$ cat src/rtl/bus_arb_pkg.sv
// Shared constants, output payload type and helpers for the 8-way bus arbiter.
package bus_arb_pkg;

  localparam int unsigned NUM_REQ = 8;
  localparam int unsigned SEL_W   = 3;

  localparam logic [1:0] ST_IDLE = 2'd0;
  localparam logic [1:0] ST_OWN  = 2'd1;

  localparam logic [NUM_REQ-1:0] GNT_NONE = 8'h00;

  // Registered arbiter outputs, kept together so they update as one word.
  typedef struct packed {
    logic [NUM_REQ-1:0] grant;
    logic [SEL_W-1:0]   sel;
    logic               busy;
    logic               sw;
  } arb_out_t;

  function automatic logic [NUM_REQ-1:0] onehot(input logic [SEL_W-1:0] idx);
    return NUM_REQ'(1) << idx;
  endfunction

endpackage

$ cat src/rtl/bus_arbiter8_if.sv
// Request/grant bundle between the control unit requesters and the bus arbiter.
interface bus_arbiter8_if import bus_arb_pkg::*; ();

  logic [NUM_REQ-1:0] Req;
  logic [NUM_REQ-1:0] Grant;
  logic [SEL_W-1:0]   Sel;
  logic               Busy;
  logic               Switch;

  modport master (
    input  Req,
    output Grant,
    output Sel,
    output Busy,
    output Switch
  );

  modport slave (
    output Req,
    input  Grant,
    input  Sel,
    input  Busy,
    input  Switch
  );

endinterface

$ cat src/rtl/rr_pick8.sv
// Round-robin pick: first set request scanning from ptr upward, modulo 8.
module rr_pick8 import bus_arb_pkg::*; (
  input  logic [NUM_REQ-1:0] req,
  input  logic [SEL_W-1:0]   ptr,
  output logic               any_c,
  output logic [SEL_W-1:0]   idx_c
);

  logic [NUM_REQ-1:0] rot;
  logic [SEL_W-1:0]   off;

  // Rotate so ptr lands at bit 0, then take the lowest set bit.
  always_comb begin
    rot = NUM_REQ'({req, req} >> ptr);
    off = '0;
    for (int i = NUM_REQ - 1; i >= 0; i--) begin
      if (rot[i]) off = SEL_W'(i);
    end
    any_c = |req;
    idx_c = ptr + off;
  end

endmodule

$ cat src/rtl/bus_arbiter8.sv
// Round-robin owner of the 8:1 datapath bus mux with a per-owner hold limit.
module bus_arbiter8 import bus_arb_pkg::*; #(
  parameter int unsigned MAX_HOLD = 4,
  parameter int unsigned HOLD_W   = 4
) (
  input  logic          Clk,
  input  logic          Reset,
  bus_arbiter8_if.master bus
);

  logic [1:0]        state_q, state_d;
  logic [SEL_W-1:0]  ptr_q, ptr_d;
  logic [HOLD_W-1:0] hold_q, hold_d;
  arb_out_t          out_q, out_d;

  logic               own_req;
  logic               hold_max;
  logic [SEL_W-1:0]   next_ptr;
  logic [NUM_REQ-1:0] req_others;
  logic               idle_any, hand_any;
  logic [SEL_W-1:0]   idle_idx, hand_idx;

  assign own_req    = bus.Req[out_q.sel];
  assign hold_max   = (hold_q == HOLD_W'(MAX_HOLD));
  assign next_ptr   = out_q.sel + SEL_W'(1);
  assign req_others = bus.Req & ~out_q.grant;

  // Fresh grant out of IDLE uses the stored pointer.
  rr_pick8 u_pick_idle (
    .req   (bus.Req),
    .ptr   (ptr_q),
    .any_c (idle_any),
    .idx_c (idle_idx)
  );

  // Hand-off candidate: everyone but the owner, scanning from owner+1.
  rr_pick8 u_pick_hand (
    .req   (req_others),
    .ptr   (next_ptr),
    .any_c (hand_any),
    .idx_c (hand_idx)
  );

  always_comb begin
    state_d    = state_q;
    ptr_d      = ptr_q;
    hold_d     = hold_q;
    out_d      = out_q;
    out_d.sw   = 1'b0;

    case (state_q)
      ST_IDLE: begin
        out_d.grant = GNT_NONE;
        out_d.busy  = 1'b0;
        if (idle_any) begin
          out_d.grant = onehot(idle_idx);
          out_d.sel   = idle_idx;
          out_d.busy  = 1'b1;
          out_d.sw    = 1'b1;
          hold_d      = HOLD_W'(1);
          state_d     = ST_OWN;
        end
      end

      ST_OWN: begin
        // Release wins over expiry when both happen on the same edge.
        if (!own_req || hold_max) begin
          ptr_d = next_ptr;
          if (hand_any) begin
            out_d.grant = onehot(hand_idx);
            out_d.sel   = hand_idx;
            out_d.sw    = 1'b1;
            hold_d      = HOLD_W'(1);
          end else if (!own_req) begin
            out_d.grant = GNT_NONE;
            out_d.busy  = 1'b0;
            hold_d      = '0;
            state_d     = ST_IDLE;
          end else begin
            hold_d = HOLD_W'(1);
          end
        end else if (hold_q < HOLD_W'(MAX_HOLD)) begin
          hold_d = hold_q + HOLD_W'(1);
        end
      end

      default: begin
        out_d.grant = GNT_NONE;
        out_d.busy  = 1'b0;
        hold_d      = '0;
        state_d     = ST_IDLE;
      end
    endcase
  end

  always_ff @(posedge Clk or posedge Reset) begin
    if (Reset) begin
      state_q <= ST_IDLE;
      ptr_q   <= '0;
      hold_q  <= '0;
      out_q   <= '0;
    end else begin
      state_q <= state_d;
      ptr_q   <= ptr_d;
      hold_q  <= hold_d;
      out_q   <= out_d;
    end
  end

  assign bus.Grant  = out_q.grant;
  assign bus.Sel    = out_q.sel;
  assign bus.Busy   = out_q.busy;
  assign bus.Switch = out_q.sw;

endmodule

$ cat src/flat_wrapper.sv
// flat-port wrapper written by rule: the top's interface ports become plain ports
module bus_arbiter8_flat import bus_arb_pkg::*;
#(
  parameter int unsigned MAX_HOLD = 4,
  parameter int unsigned HOLD_W   = 4
)
  (Clk, Reset, bus_Req, bus_Grant, bus_Sel, bus_Busy, bus_Switch);
  bus_arbiter8_if bus_i ();
  input  logic Clk;
  input  logic Reset;
  input wire logic [$bits(bus_i.Req)-1:0] bus_Req;
  output wire logic [$bits(bus_i.Grant)-1:0] bus_Grant;
  output wire logic [$bits(bus_i.Sel)-1:0] bus_Sel;
  output wire logic [$bits(bus_i.Busy)-1:0] bus_Busy;
  output wire logic [$bits(bus_i.Switch)-1:0] bus_Switch;
  assign bus_i.Req = bus_Req;
  assign bus_Grant = bus_i.Grant;
  assign bus_Sel = bus_i.Sel;
  assign bus_Busy = bus_i.Busy;
  assign bus_Switch = bus_i.Switch;
  bus_arbiter8 #(.MAX_HOLD(MAX_HOLD), .HOLD_W(HOLD_W)) u_core (.Clk(Clk), .Reset(Reset), .bus(bus_i));
endmodule
$ cat config.mk
export PLATFORM = asap7
export DESIGN_NAME = bus_arbiter8_flat
export DESIGN_NICKNAME = d
export VERILOG_FILES = /design/src/rtl/bus_arb_pkg.sv /design/src/rtl/bus_arbiter8_if.sv /design/src/rtl/rr_pick8.sv /design/src/rtl/bus_arbiter8.sv /design/src/flat_wrapper.sv
export SDC_FILE = /design/constraint.sdc
export NUM_CORES = 1
export LEC_CHECK = 0
export ABC_AREA = 1
export BUFFER_PORTS_ARGS = -buffer_cell BUFx4_ASAP7_75t_R
export CORE_ASPECT_RATIO = 1.5
export CORE_UTILIZATION = 30
export CORNER = TC
export DETAILED_ROUTE_END_ITERATION = 12
export SYNTH_ARGS = -nofsm -noshare
export SYNTH_HDL_FRONTEND = slang
export SYNTH_HIERARCHICAL = 1
export SYNTH_MINIMUM_KEEP_SIZE = 0
export SYNTH_SLANG_ARGS = --single-unit
$ cat constraint.sdc
# times in ps, capacitances in fF
create_clock -name Clk -period 762 [get_ports Clk]
set_clock_uncertainty 15 [all_clocks]
set_input_delay 114.3 -clock Clk [delete_from_list [all_inputs] [get_ports Clk]]
set_output_delay 114.3 -clock Clk [all_outputs]
set_load 0.5 [all_outputs]
---- Word level (Yosys, flattened, before mapping) ----
Index checks and enable logic that the tools add are counted.
word-level totals
  register bits ........................... 22
  output and inout bits ................... 13
cells by class
  add/sub/neg operators ................... 4
  $lt $le $gt $ge ......................... 2
  eq/ne operators ......................... 9
  shift operators ......................... 4
  mux-type cells .......................... 41
  bitwise gates (word level) .............. 2
  reductions and logical operators ........ 12
operators with widths
  operator                                             count
  two-way mux 3 bit                                    17
  right shift 16 x 3 -> 8 bit                          2
  two-way mux 13 bit                                   2
  two-way mux 4 bit                                    4
  two-way mux 8 bit                                    2
  one-hot mux 8 bit (2 select lines)                   1
  OR reduction 8 bit                                   2
  left shift 1 x 3 -> 8 bit (first input constant)     2
  AND 8 bit                                            1
  two-way mux 2 bit                                    4
  inverter 8 bit                                       1
  one-hot mux 4 bit (2 select lines)                   1
  AND reduction 4 bit                                  2
  adder 3 bit                                          2
  != test 2 x 1 -> 1 bit (second input constant)       3
  one-hot mux 3 bit (2 select lines)                   1
  AND reduction 2 bit                                  3
  two-way mux 1 bit                                    5
  adder 4 x 1 -> 4 bit (second input constant)         1
  == test 4 x 3 -> 1 bit (second input constant)       1
  < comparator 3 x 4 -> 1 bit (second input constant)  1
  < comparator 4 x 3 -> 1 bit (second input constant)  1
  != test 2 bit (second input constant)                2
  one-hot mux 1 bit (2 select lines)                   2
  11 further kinds                                     11

---- Longest topological paths before layout ----
Gate-level depths: netlist (run 1).
  word-level depth ........................ 16
  mapped depth ............................ 21

---- Hierarchy ----
Netlist (run 1), hierarchy kept.
modules (own cells, without submodules)
  module        times used  cells an instance  area each (um^2)  sequential area each (um^2)
  rr_pick8      2           144                15.047            0.000
  bus_arbiter8  1           189                23.692            7.961

---- Worst setup path after synthesis (run 1) ----
OpenSTA, ideal clock, no wires.
  kind .................................... flip-flop to flip-flop
  start point ............................. reg u_core.out_q, in the netlist u_core/bus.Sel[0]
  end point ............................... reg u_core.out_q, in the netlist u_core/bus.Grant[1]
  setup time .............................. 27.8 ps
  data arrival time ....................... 552.4 ps
  slack ................................... 166.8 ps
  stages on the path, launching flop included .. 21
  clock period less this slack ............ 595.2 ps
  cells stage by stage .................... DFFASRHQNx1 BUFx12f BUFx3 NOR2x1 XOR2x2 INVx1 BUFx5 OR3x1 NAND2x1 INVx1 AOI21x1 OAI21x1 AND3x1 FAx1 XOR2x2 OA31x2 NOR2x2 INVx1 AND3x1 AOI21x1 OAI21x1
on the way
  word-level cells in the longest chain between the ends .. 15
ends and longest elaborated chain
  element                                 RTL line             source
  start: declaration                      bus_arbiter8.sv:14   arb_out_t out_q, out_d;
  start signal: assignment                bus_arbiter8.sv:106  out_q <= out_d;
  adder 3 x 1 -> 3 bit (*)                bus_arbiter8.sv:25   assign next_ptr = out_q.sel + SEL_W'(1);
  via u_core.next_ptr[2]                  bus_arbiter8.sv:18   logic [SEL_W-1:0] next_ptr;
  right shift 16 x 3 -> 8 bit             rr_pick8.sv:14       rot = NUM_REQ'({req, req} >> ptr);
  two-way mux 3 bit (8 in series)         rr_pick8.sv:17       if (rot[i]) off = SEL_W'(i);
  adder 3 bit (*)                         rr_pick8.sv:20       idx_c = ptr + off;
  via u_core.hand_idx[2]                  bus_arbiter8.sv:21   logic [SEL_W-1:0] idle_idx, hand_idx;
  left shift 1 x 3 -> 8 bit (*)           bus_arb_pkg.sv:21    return NUM_REQ'(1) << idx;
  two-way mux 8 bit (*)                   bus_arbiter8.sv:69   if (hand_any) begin
  two-way mux 13 bit (*)                  bus_arbiter8.sv:67   if (!own_req || hold_max) begin
  one-hot mux 8 bit (2 select lines) (*)  bus_arbiter8.sv:51   case (state_q)
The timed path passes the listed nets; every way through them passes the cells marked *. The select of a mux whose other input is x is not followed.
A chain may end at the register's enable or synchronous reset.

---- Worst setup path in the final report (run 1) ----
  start point ............................. reg u_core.out_q, in the netlist u_core/bus.Sel[1]
  end point ............................... reg u_core.out_q, in the netlist u_core/bus.Grant[3]
The elaborated chain is that of the path after synthesis.

==> key figures, run 1 <==
CTS
  – H-tree levels: 1
  – Inserted Clock Buffers: 3
  – Hold Buf Count CTS: 0
  – CTS max path bufs: 2
  – Clock transition at the registers of the reported paths: 24 ps
  – Post-cts sizing count: 0
  – Root buffer cell: BUFx4
  – CTS tree: done
  – CTS Sinks: 21
  – Post-CTS Repair Setup Buffers: 0
  – Worst-Skew Late Latency: 54 ps

Worst setup path
  – CP Data Required Time: ~800 ps
  – Crit path arrival time: between 600 and 700 ps
  – Crit-path cells: NOR2x1 -> XOR2x2 -> INVx1 -> OR3x1 -> NAND2x1 -> INVx1 -> AOI21x1 -> OAI21x1 -> AND3x1 -> FAx1 -> XOR2x2 -> OA31x2 -> NOR2x2 -> INVx1 -> AND3x1 -> AOI21x1 -> OAI21x1
  – Kind of cell adding the most delay to the critical path: simple AND/OR/NAND/NOR gates
  – Nature of the critical path endpoint: register
  – CP Launch Type: register
  – Crit path buf inv count: 3
  – Critical path's largest stage delay: 102 ps
  – CP Max Fanout: 13
  – Crit Path Class: register to register
  – CP max-delay cell: DFFASRHQNx1
  – Worst path most repeated cell: INVx1

Synthesis
  – Simple-gate share of the synthesized area: 0.360
  – Mapped Area: 53.8 µm²
  – Post-synthesis xor/xnor area fraction: 0.0149
  – Compound-cell area share of the yosys netlist: 0.337
  – Seq/Total Area, Yosys: 0.148
  – Main combinational cell family by area after synthesis: simple AND/OR/NAND/NOR gates
  – Post-synth cell types: 31
  – YS warnings: 35
  – Yosys reg bits: 21
  – Top-area cell type share of the netlist area: 0.171
  – Largest area contributor in the netlist: AOI21x1
  – Syn avg cell area: 0.113 µm²
  – Syn Inst Count: 477
  – Top cells by area, synth: AOI21x1, NAND2x1, DFFASRHQNx1
  – Adder-Cell Fraction of Synth Area: 0.00759

Die
  – Ports: 23
  – Die Wd: roughly 13 µm
  – DIE AREA: between 200 and 250 µm²
  – Row count: 60
  – Die Ht: 18.4 µm
  – CORE AREA: between 150 and 200 µm²
  – Initial core utilization: 0.306

Routing
  – Routed WL: 1.16 mm
  – Initial drt markers: 47
  – Avg Vias per Cell: 6.34
  – First-pass DRT Iterations: 5
  – Vias post-DR: 3974
  – Remaining antenna violation count: 0
  – Post-route DRC: 0
  – Wire length per cell: 1.85 µm

Timing
  – Fmax: between 1500 and 2000 MHz
  – Slew headroom: 0.387
  – Final-report max-slew violation count: 0
  – Tcrit/Tclk final: 0.847
  – Final worst slack: between 100 and 150 ps
  – WHS: 41.2 ps
  – Time the worst path needs with I/O delays and setup: 646 ps
  – Final setup violation count: 0
  – Unrepaired setup endpoints after global routing: false
  – Fin. Hold Viols: 0
  – Worst-Margin Slew: 196 ps
  – Fin Setup TNS: 0 ps

Power
  – Cell Pwr Density: between 10000 and 15000 nW/µm²
  – Peak VDD IR: ~3400 µV
  – Lkg Pwr: 39.7 nW

Cells and area
  – Most common cell after layout, fill and taps aside: NAND2x1
  – Final net count: 520
  – Most frequent cells in the layout: NAND2x1, AOI21x1, OAI21x1, INVx1
  – Fraction of layout cells with a size suffix above 1: 0.164
  – # fillers: 868
  – P&R area growth vs syn: 7.54%
  – N_diodes: 0

Place
  – RePlAce Congestion: roughly 0.58
  – Port Buffers: 22
  – Dpl hpwl: 970 µm
  – Pre-CTS setup slack: 114 ps

GRT
  – Vias in the first global route: 3788
  – Pin count of the biggest net entering global routing: 22
  – First-pass GRT wire length: 1.88 mm
  – GRT Residual Overflow: 0
  – GRT Util Overall: 0.0611

Flow run
  – Max Cap Violations: 0

Hold path
  – Hold Crit Class: register to register

Status
  – Status: complete, no violations
## flip-flops by register name (all words and copies together) (netlist names)
signal	cells
u_core/hold_q	4
u_core/state_q	1
u_core/bus.Sel	3
u_core/bus.Grant	8
u_core/bus.Busy	1
u_core/bus.Switch	1
u_core/ptr_q	3
## per-stage QoR
stage	total power, mW	cells	util	instance area, µm²
3_5_place_dp	0.637	623	0.327	57.5
2_1_floorplan	0.608	497	-	54.7
3_3_place_gp	0.631	623	0.327	57.5
5_1_grt	0.686	627	0.329	57.8
4_1_cts	0.656	627	0.329	57.8
6_report	0.656	627	0.329	57.8
## final cells by class
type,count,area (µm²),area share
clock buffer,4,0.379,0.00655
inverter,69,3.60,0.0623
multi-input combinational,364,38.7,0.669
sequential,21,7.96,0.138
tap,120,3.50,0.0605
tie,21,0.919,0.0159
timing repair buffer,28,2.77,0.0479
## Yosys cell counts
library cell   n
AOI21x1       79
BUFx5          2
NAND2x2        9
AND2x2        18
BUFx4f         2
NOR3x1         4
AO21x1         5
TIEHIx1        1
XOR2x2         5
NAND2x1       92
OR4x1          2
DFFASRHQNx1   21
INVx11         3
NOR2x2         6
OR5x1          2
OR3x1         13
INVx1         60
OA211x2        2
NOR2x1        25
BUFx3          3
BUFx10         2
BUFx2          2
NAND3x1        6
AND3x1        25
INVx2          4
OA31x2         2
BUFx6f         6
BUFx12f        5
INVx4          2
OAI21x1       67
FAx1           2
## worst paths after layout
kind | start | endpoint | slack (ps) | cells after the start
min in group asynchronous | Reset | u_core/bus.Switch$_DFF_PP0_ | 98 | 2
max reg2reg | u_core/bus.Sel[1]$_DFFE_PP0P_ | u_core/bus.Grant[3]$_DFFE_PP0P_ | 116 | 17
max | u_core/bus.Sel[1]$_DFFE_PP0P_ | u_core/bus.Grant[3]$_DFFE_PP0P_ | 116 | 17
min | u_core/bus.Busy$_DFFE_PP0P_ | u_core/bus.Busy$_DFFE_PP0P_ | 41 | 1
max in group asynchronous | Reset | u_core/bus.Grant[3]$_DFFE_PP0P_ | 601 | 2
min reg2reg | u_core/bus.Busy$_DFFE_PP0P_ | u_core/bus.Busy$_DFFE_PP0P_ | 41 | 1
## where the power goes
group / leakage, nW / switching, mW / total [mW] / internal (mW)
sequential: 3.42 / 0.0125 / 0.0570 / 0.0445
combinational: 35.8 / 0.381 / 0.580 / 0.198
clock: 0.426 / 0.0106 / 0.0191 / 0.00846
## layer usage
layer  wire length, µm  share of wire  track usage  vias to the layer above
M1                   -              -            -                     1590
M2                 384           0.33        0.119                     2218
M3                 713           0.61        0.154                      149
M4                  47          0.040      0.00457                       17
M5                  15          0.013       0.0120                        0
M6                   0              0            0                        0
M7                   0              0            0                        -
## logic make-up after synthesis
group	after synthesis
compound gates	155
xor+xnor	5
fa+ha+maj	2
buf+inv	91
flops	21
other cells	1
simple gates	202
Power figures use the tool's default switching activity.
==> run 2, diff against run 1 <==
==> constraint.sdc (replaced) <==
# times in ps, capacitances in fF
create_clock -name Clk -period 585 [get_ports Clk]
set_clock_uncertainty 15 [all_clocks]
set_input_delay 87.75 -clock Clk [delete_from_list [all_inputs] [get_ports Clk]]
set_output_delay 87.75 -clock Clk [all_outputs]
set_load 0.5 [all_outputs]
==> run 2 against run 1 <==
Against the previous run:
- sequential share of layout area fell by 0.19 points
- die area is the same
- largest power group unchanged
- highest routed layer unchanged
- combinational power increased by 33%
- non-clock buffer count up 7
- utilization increased by 0.46 points
- design area up 1.4%
- clock power up 27%
- routed wire length fell by 0.34%
- fmax grew 17%
- hold slack better by 0.20 ps
- worst setup slack got worse by 83 ps
==> key figures, run 2 (synthesis gave the netlist of run 1 again) <==
Routing
  – Max Used Layer: M5
  – Vias post-DR: 3937 (-0.93%)
  – First-pass DRT Iterations: 3 (-2)
  – Wire length per cell: 1.82 µm (-1.4%)
  – Remaining antenna violation count: 0 (unchanged)
  – Initial drt markers: 48 (+2.1%)
  – M4 wire length: 41 µm (-13%)
  – Avg Vias per Cell: 6.21 (-2.0%)
  – Post-route DRC: 0 (unchanged)
  – DR WL M3: 703 µm (-1.4%)
  – Routed WL: 1.16 mm (-0.34%)
  – WL M2: 391 µm (+1.8%)

Power
  – Tot Pwr: 0.867 mW (+32%)
  – Peak VDD IR: 4750 µV (+42%)
  – Cell Pwr Density: 14800 nW/µm² (+30%)
  – Lkg Pwr: 40.9 nW (+3.1%)

GRT
  – Pin count of the biggest net entering global routing: 22 (unchanged)
  – Vias in the first global route: 3969 (+4.8%)
  – First-pass GRT wire length: 1.91 mm (+1.6%)
  – GRT Util Overall: 0.0608 (-0.000327)
  – GRT Residual Overflow: 0 (unchanged)

Timing
  – Fin Setup TNS: 0 ps (unchanged)
  – Tcrit/Tclk final: 0.943 (+0.0953)
  – Final-report max-slew violation count: 0 (unchanged)
  – Worst-Margin Slew: 185 ps (-11.3 ps)
  – Time the worst path needs with I/O delays and setup: 551 ps (-94.3 ps)
  – Fin. Hold Viols: 0 (unchanged)
  – Slew headroom: 0.422 (+0.0353)
  – WHS: 41.4 ps (+0.195 ps)
  – Unrepaired setup endpoints after global routing: false
  – Final setup violation count: 0 (unchanged)
  – Fmax: 1810 MHz (+17%)

Place
  – Dpl hpwl: 978 µm (+0.82%)
  – Post-DP Area: 58.3 µm² (+1.4%)
  – Port Buffers: 22 (unchanged)
  – RePlAce Congestion: 0.569 (-1.6%)

CTS
  – CTS Sinks: 21 (unchanged)
  – Root buffer cell: BUFx4
  – CTS tree: done
  – H-tree levels: 1 (unchanged)
  – CTS max path bufs: 2 (unchanged)
  – Inserted Clock Buffers: 3 (unchanged)
  – Clock transition at the registers of the reported paths: 23 ps (about the same)
  – Worst-Skew Late Latency: 52 ps (-2 ps)
  – Hold Buf Count CTS: 0 (unchanged)
  – Post-cts sizing count: 0 (unchanged)
  – Post-CTS Repair Setup Buffers: 0 (unchanged)

Hold path
  – HP Start: u_core/bus.Busy$_DFFE_PP0P_
  – Hold Path End: u_core/bus.Busy$_DFFE_PP0P_
  – Worst Hold Depth: 1 (unchanged)
  – Hold Crit Class: register to register

Cells and area
  – Most common cell after layout, fill and taps aside: NAND2x1
  – Max reg flops: 8 (unchanged)
  – # fillers: 928 (+6.9%)
  – Most frequent cells in the layout: NAND2x1, AOI21x1, OAI21x1, INVx1
  – Post-route cell area: 58.6 µm² (+1.4%)
  – N_diodes: 0 (unchanged)
  – Fraction of layout cells with a size suffix above 1: 0.177 (+0.0133)
  – Finished Core Util: 0.333 (+0.00456)
  – Final net count: 527 (+1.3%)
  – P&R area growth vs syn: 9.03%

Die
  – Ports: 23 (unchanged)
  – Die Wd: 12.9 µm (unchanged)
  – CORE AREA: 176 µm² (unchanged)
  – Row count: 60 (unchanged)
  – Initial core utilization: 0.306 (unchanged)
  – DIE AREA: 238 µm² (unchanged)
  – Die Ht: 18.4 µm (unchanged)

Flow run
  – Max Cap Violations: 0 (unchanged)

Worst setup path
  – Worst setup path startpoint: u_core/ptr_q[0]$_DFFE_PP0P_
  – Crit-path cells: INVx1 -> BUFx6f -> NAND2x1 -> AOI21x1 -> OR3x1 -> NAND2x1 -> INVx1 -> AOI21x1 -> OAI21x1 -> AND3x1 -> FAx1 -> XOR2x2 -> OA31x2 -> NOR2x2 -> AND3x1 -> AND3x1 -> AOI21x1 -> OAI21x1
  – Crit path arrival time: 571 ps (-96 ps)
  – CP Launch Type: register
  – Crit path buf inv count: 3 (unchanged)
  – R2r worst-path depth: 18 (+1)
  – Nature of the critical path endpoint: register
  – CP Data Required Time: 604 ps (-179 ps)
  – CP max-delay cell: DFFASRHQNx1
  – Crit Path Class: register to register
  – R2R Path Start: u_core/ptr_q[0]$_DFFE_PP0P_
  – Critical path's largest stage delay: 64 ps (-37 ps)
  – Kind of cell adding the most delay to the critical path: simple AND/OR/NAND/NOR gates
  – Reg2reg end: u_core/bus.Grant[6]$_DFFE_PP0P_
  – CP Max Fanout: 18 (+5)
  – R2r setup slk: 34 ps (-83 ps)
  – Critical path depth: 18 (+1)

Status
  – Status: complete, no violations
## run 2: cell count changes in the layout (fill, tap and decap cells not counted)
cell / delta
BUFx3: +4
BUFx6f: +3
INVx1: -1
INVx2: +1
## run 2: stage by stage
stage	setup slack, ps	instances
6_report	33.5	634
5_1_grt	11.3	634
2_1_floorplan	2.22	497
4_1_cts	36.6	634
3_3_place_gp	26.8	630
3_5_place_dp	23.8	630
## run 2: layout make-up
cell class	count	area, µm²	area share
Multi-Input combinational cell	364	38.7	0.660
Sequential cell	21	7.96	0.136
Inverter	69	3.62	0.0617
Timing Repair Buffer	35	3.56	0.0607
Tap cell	120	3.50	0.0597
Tie cell	21	0.919	0.0157
Clock buffer	4	0.379	0.00646
## run 2: worst max path at each step
stage	to	slack (ps)
floorplan	u_core/bus.Grant[1]$_DFFE_PP0P_	2
global placement	u_core/bus.Grant[1]$_DFFE_PP0P_	27
detailed placement	u_core/bus.Grant[1]$_DFFE_PP0P_	24
CTS	u_core/bus.Grant[6]$_DFFE_PP0P_	37
global route	u_core/bus.Grant[4]$_DFFE_PP0P_	11
finish	u_core/bus.Grant[6]$_DFFE_PP0P_	34
## run 2: layer usage
layer | global-route usage | vias up
M6 | 0 | 0
M5 | 0.0109 | 0
M7 | 0 | -
M1 | - | 1604
M4 | 0.00406 | 14
M2 | 0.118 | 2201
M3 | 0.154 | 118
## run 2: report_power, final
part           internal (mW)  total (mW)  switching, mW
clock network         0.0110      0.0242         0.0131
registers             0.0580      0.0725         0.0145
logic                  0.269       0.770          0.501
==> run 3, diff against run 2 <==
--- a/config.mk
+++ b/config.mk
@@ -11,8 +11,7 @@
 export CORE_UTILIZATION = 30
 export CORNER = TC
 export DETAILED_ROUTE_END_ITERATION = 12
+export SETUP_SLACK_MARGIN = 10.0
 export SYNTH_ARGS = -nofsm -noshare
 export SYNTH_HDL_FRONTEND = slang
-export SYNTH_HIERARCHICAL = 1
-export SYNTH_MINIMUM_KEEP_SIZE = 0
 export SYNTH_SLANG_ARGS = --single-unit
==> constraint.sdc (replaced) <==
# times in ps, capacitances in fF
create_clock -name Clk -period 585 [get_ports Clk]
set_clock_uncertainty 15 [all_clocks]
set_input_delay 87.75 -clock Clk [delete_from_list [all_inputs] [get_ports Clk]]
set_output_delay 87.75 -clock Clk [all_outputs]
set_load 5 [all_outputs]
==> run 3 against run 2 <==
Against the previous run:
- highest routed layer unchanged
- worst setup slack better by 2.4 ps
- routed wire length is 12% lower
- die area is 9.0% lower
- utilization is 0.15 points lower
- critical path depth is 6 lower
- flip-flop and latch count stayed put
- sequential share of layout area is 1.5 points higher
- global-route usage is 0.28 points lower
- critical endpoint is now u_core.bus.Grant[1]$_DFFE_PP0P_
- fmax is 0.44% higher
- non-clock buffer count is 6 lower
- via count is 8.6% lower
- first-iteration DRC count is 2.1% higher
==> key figures, run 3 <==
Status
  – Status: complete, no violations

Cells and area
  – Max reg flops: 8 (unchanged)
  – # fillers: 799 (-14%)
  – N_diodes: 0 (unchanged)
  – Fraction of layout cells with a size suffix above 1: 0.178 (+0.000589)
  – P&R area growth vs syn: 9.25%
  – Final net count: 469 (-11%)
  – Most common cell after layout, fill and taps aside: AOI21x1
  – Most frequent cells in the layout: AOI21x1, NAND2x1, INVx1, OAI21x1

CTS
  – Inserted Clock Buffers: 3 (unchanged)
  – CTS Sinks: 21 (unchanged)
  – CTS tree: done
  – Root buffer cell: BUFx4
  – Hold Buf Count CTS: 0 (unchanged)
  – Clock transition at the registers of the reported paths: 24 ps (about the same)
  – CTS max path bufs: 2 (unchanged)
  – Worst-Skew Late Latency: 53 ps (about the same)
  – H-tree levels: 1 (unchanged)
  – Post-cts sizing count: 0 (unchanged)
  – Post-CTS Repair Setup Buffers: 0 (unchanged)

Die
  – Initial core utilization: 0.304 (-0.00195)
  – CORE AREA: 159 µm² (-9.7%)
  – Ports: 23 (unchanged)
  – DIE AREA: 217 µm² (-9.0%)
  – Die Ht: 17.5 µm (-4.7%)
  – Die Wd: 12.4 µm (-4.5%)
  – Row count: 57 (-5.0%)

Synthesis
  – Largest area contributor in the netlist: AOI21x1
  – Seq/Total Area, Yosys: 0.165 (+0.0170)
  – Syn Inst Count: 430 (-9.9%)
  – Yosys reg bits: 21 (unchanged)
  – Top-area cell type share of the netlist area: 0.181 (+0.0100)
  – Most instantiated cells after synthesis: AOI21x1, NAND2x1, INVx1, OAI21x1, NOR2x1
  – Count leader, synth: AOI21x1
  – YS warnings: 1 (-97%)
  – Post-synth cell types: 34 (+9.7%)
  – Predominant post-synthesis flop cell: DFFASRHQNx1
  – Top cells by area, synth: AOI21x1, DFFASRHQNx1, NAND2x1
  – Mapped Area: 48.2 µm² (-10%)
  – Post-synth ARST share: 1.00 (unchanged)
  – Syn avg cell area: 0.112 µm² (-0.50%)

Timing
  – Fmax: 1820 MHz (+0.44%)
  – Time the worst path needs with I/O delays and setup: 549 ps (-2.42 ps)
  – Unrepaired setup endpoints after global routing: false
  – Slew headroom: 0.428 (+0.00559)
  – Tcrit/Tclk final: 0.939 (-0.00414)
  – Final-report max-slew violation count: 0 (unchanged)
  – Final setup violation count: 0 (unchanged)
  – Fin Setup TNS: 0 ps (unchanged)
  – Fin. Hold Viols: 0 (unchanged)
  – Worst-Margin Slew: 183 ps (-1.79 ps)

Routing
  – Post-route DRC: 0 (unchanged)
  – Routed WL: 1.01 mm (-12%)
  – Wire length per cell: 1.78 µm (-2.5%)
  – First-pass DRT Iterations: 4 (+1)
  – Vias post-DR: 3599 (-8.6%)
  – Remaining antenna violation count: 0 (unchanged)
  – Avg Vias per Cell: 6.31 (+1.7%)
  – Initial drt markers: 49 (+2.1%)

Worst setup path
  – Crit path arrival time: 572 ps (about the same)
  – R2r worst-path depth: 12 (-6)
  – Crit Path Class: register to register
  – Reg2reg end: u_core.bus.Grant[1]$_DFFE_PP0P_
  – CP Launch Type: register
  – Nature of the critical path endpoint: register
  – CP Data Required Time: 608 ps (+3 ps)
  – CP Max Fanout: 13 (-5)
  – Worst setup path startpoint: u_core.bus.Sel[0]$_DFFE_PP0P_
  – R2r setup slk: 36 ps (+2 ps)
  – Crit path to: u_core.bus.Grant[1]$_DFFE_PP0P_
  – R2R Path Start: u_core.bus.Sel[0]$_DFFE_PP0P_

Hold path
  – Worst Hold Depth: 1 (unchanged)
  – Hold Crit Class: register to register

GRT
  – First-pass GRT wire length: 1.65 mm (-13%)
  – Vias in the first global route: 3544 (-11%)
  – GRT Util Overall: 0.0580 (-0.00283)
  – Pin count of the biggest net entering global routing: 22 (unchanged)
  – GRT Residual Overflow: 0 (unchanged)

Flow run
  – Max Cap Violations: 0 (unchanged)

Place
  – Dpl hpwl: 869 µm (-11%)
  – RePlAce Congestion: 0.534 (-6.3%)
  – Port Buffers: 22 (unchanged)
[run 3: cell count changes after synthesis, sizes merged, moves of 7 or more]
cell,before,now
AO21,5,15
AND3,25,9
NAND3,6,18
INV,69,62
OAI21,67,46
OA21,0,9
NAND2,101,68
[run 3: final cells by class]
type	count	area (µm²)	area share
clock buffer	4	0.379	0.00719
inverter	62	2.84	0.0539
multi-input combinational	319	34.4	0.652
sequential	21	7.96	0.151
tap	114	3.32	0.0631
tie	21	0.919	0.0174
timing repair buffer	29	2.92	0.0553
[run 3: stage by stage]
stage               hold slack (ps)  worst slack [ps]  std cells   util  instance area, µm²
floorplan                      44.7              95.9        450      -                49.1
global placement               47.2              37.6        566  0.330                52.3
detailed placement             49.0              32.0        566  0.330                52.3
finish                         48.8              36.0        570  0.332                52.7
CTS                            48.5              36.9        570  0.332                52.7
global route                   51.3              14.3        570  0.332                52.7
[run 3: kinds of logic (layout without fill, tap and decap cells)]
logic type / after synthesis / after routing / synth area share
buf+inv: 89 / 95 / 0.122
other cells: 1 / 21 / 0.000907
flops: 21 / 21 / 0.165
xor+xnor: 9 / 9 / 0.0302
fa+ha+maj: 2 / 2 / 0.00846
compound gates: 150 / 150 / 0.353
simple gates: 158 / 158 / 0.321
[run 3: critical path: stages (launching register included)]
cell and delay (ps):
DFFASRHQNx1 101, XNOR2x1 94, OAI21x1 40, AOI21x1 21, NOR2x1 22, OA211x2 36
OR3x1 31, NAND3x1 20, FAx1 28, XNOR2x2 39, XOR2x2 47, NAND3x1 16
NAND3x1 16
[run 3: worst min-delay path by stage]
stage	from	slack, ps	to
final	u_core.hold_q[3]$_DFFE_PP0P_	49	u_core.hold_q[3]$_DFFE_PP0P_
after global routing	u_core.hold_q[3]$_DFFE_PP0P_	51	u_core.hold_q[3]$_DFFE_PP0P_
after CTS	u_core.hold_q[3]$_DFFE_PP0P_	49	u_core.hold_q[3]$_DFFE_PP0P_
after detailed placement	u_core.hold_q[3]$_DFFE_PP0P_	49	u_core.hold_q[3]$_DFFE_PP0P_
after global placement	u_core.hold_q[3]$_DFFE_PP0P_	47	u_core.hold_q[3]$_DFFE_PP0P_
after floorplan	u_core.hold_q[3]$_DFFE_PP0P_	45	u_core.hold_q[3]$_DFFE_PP0P_
[run 3: layer usage]
metal  vias up  wire length [µm]  track usage
M7           -                 0            0
M6           0                 0            0
M5           0                25       0.0127
M4          30                31      0.00242
M3         115               624        0.150
M2        2025               333        0.108
M1        1429                 -            -
Power of run 3 is left out: the tool's default activity adds up to more than one toggle a clock period on the data nets, which glitch-free logic cannot reach.
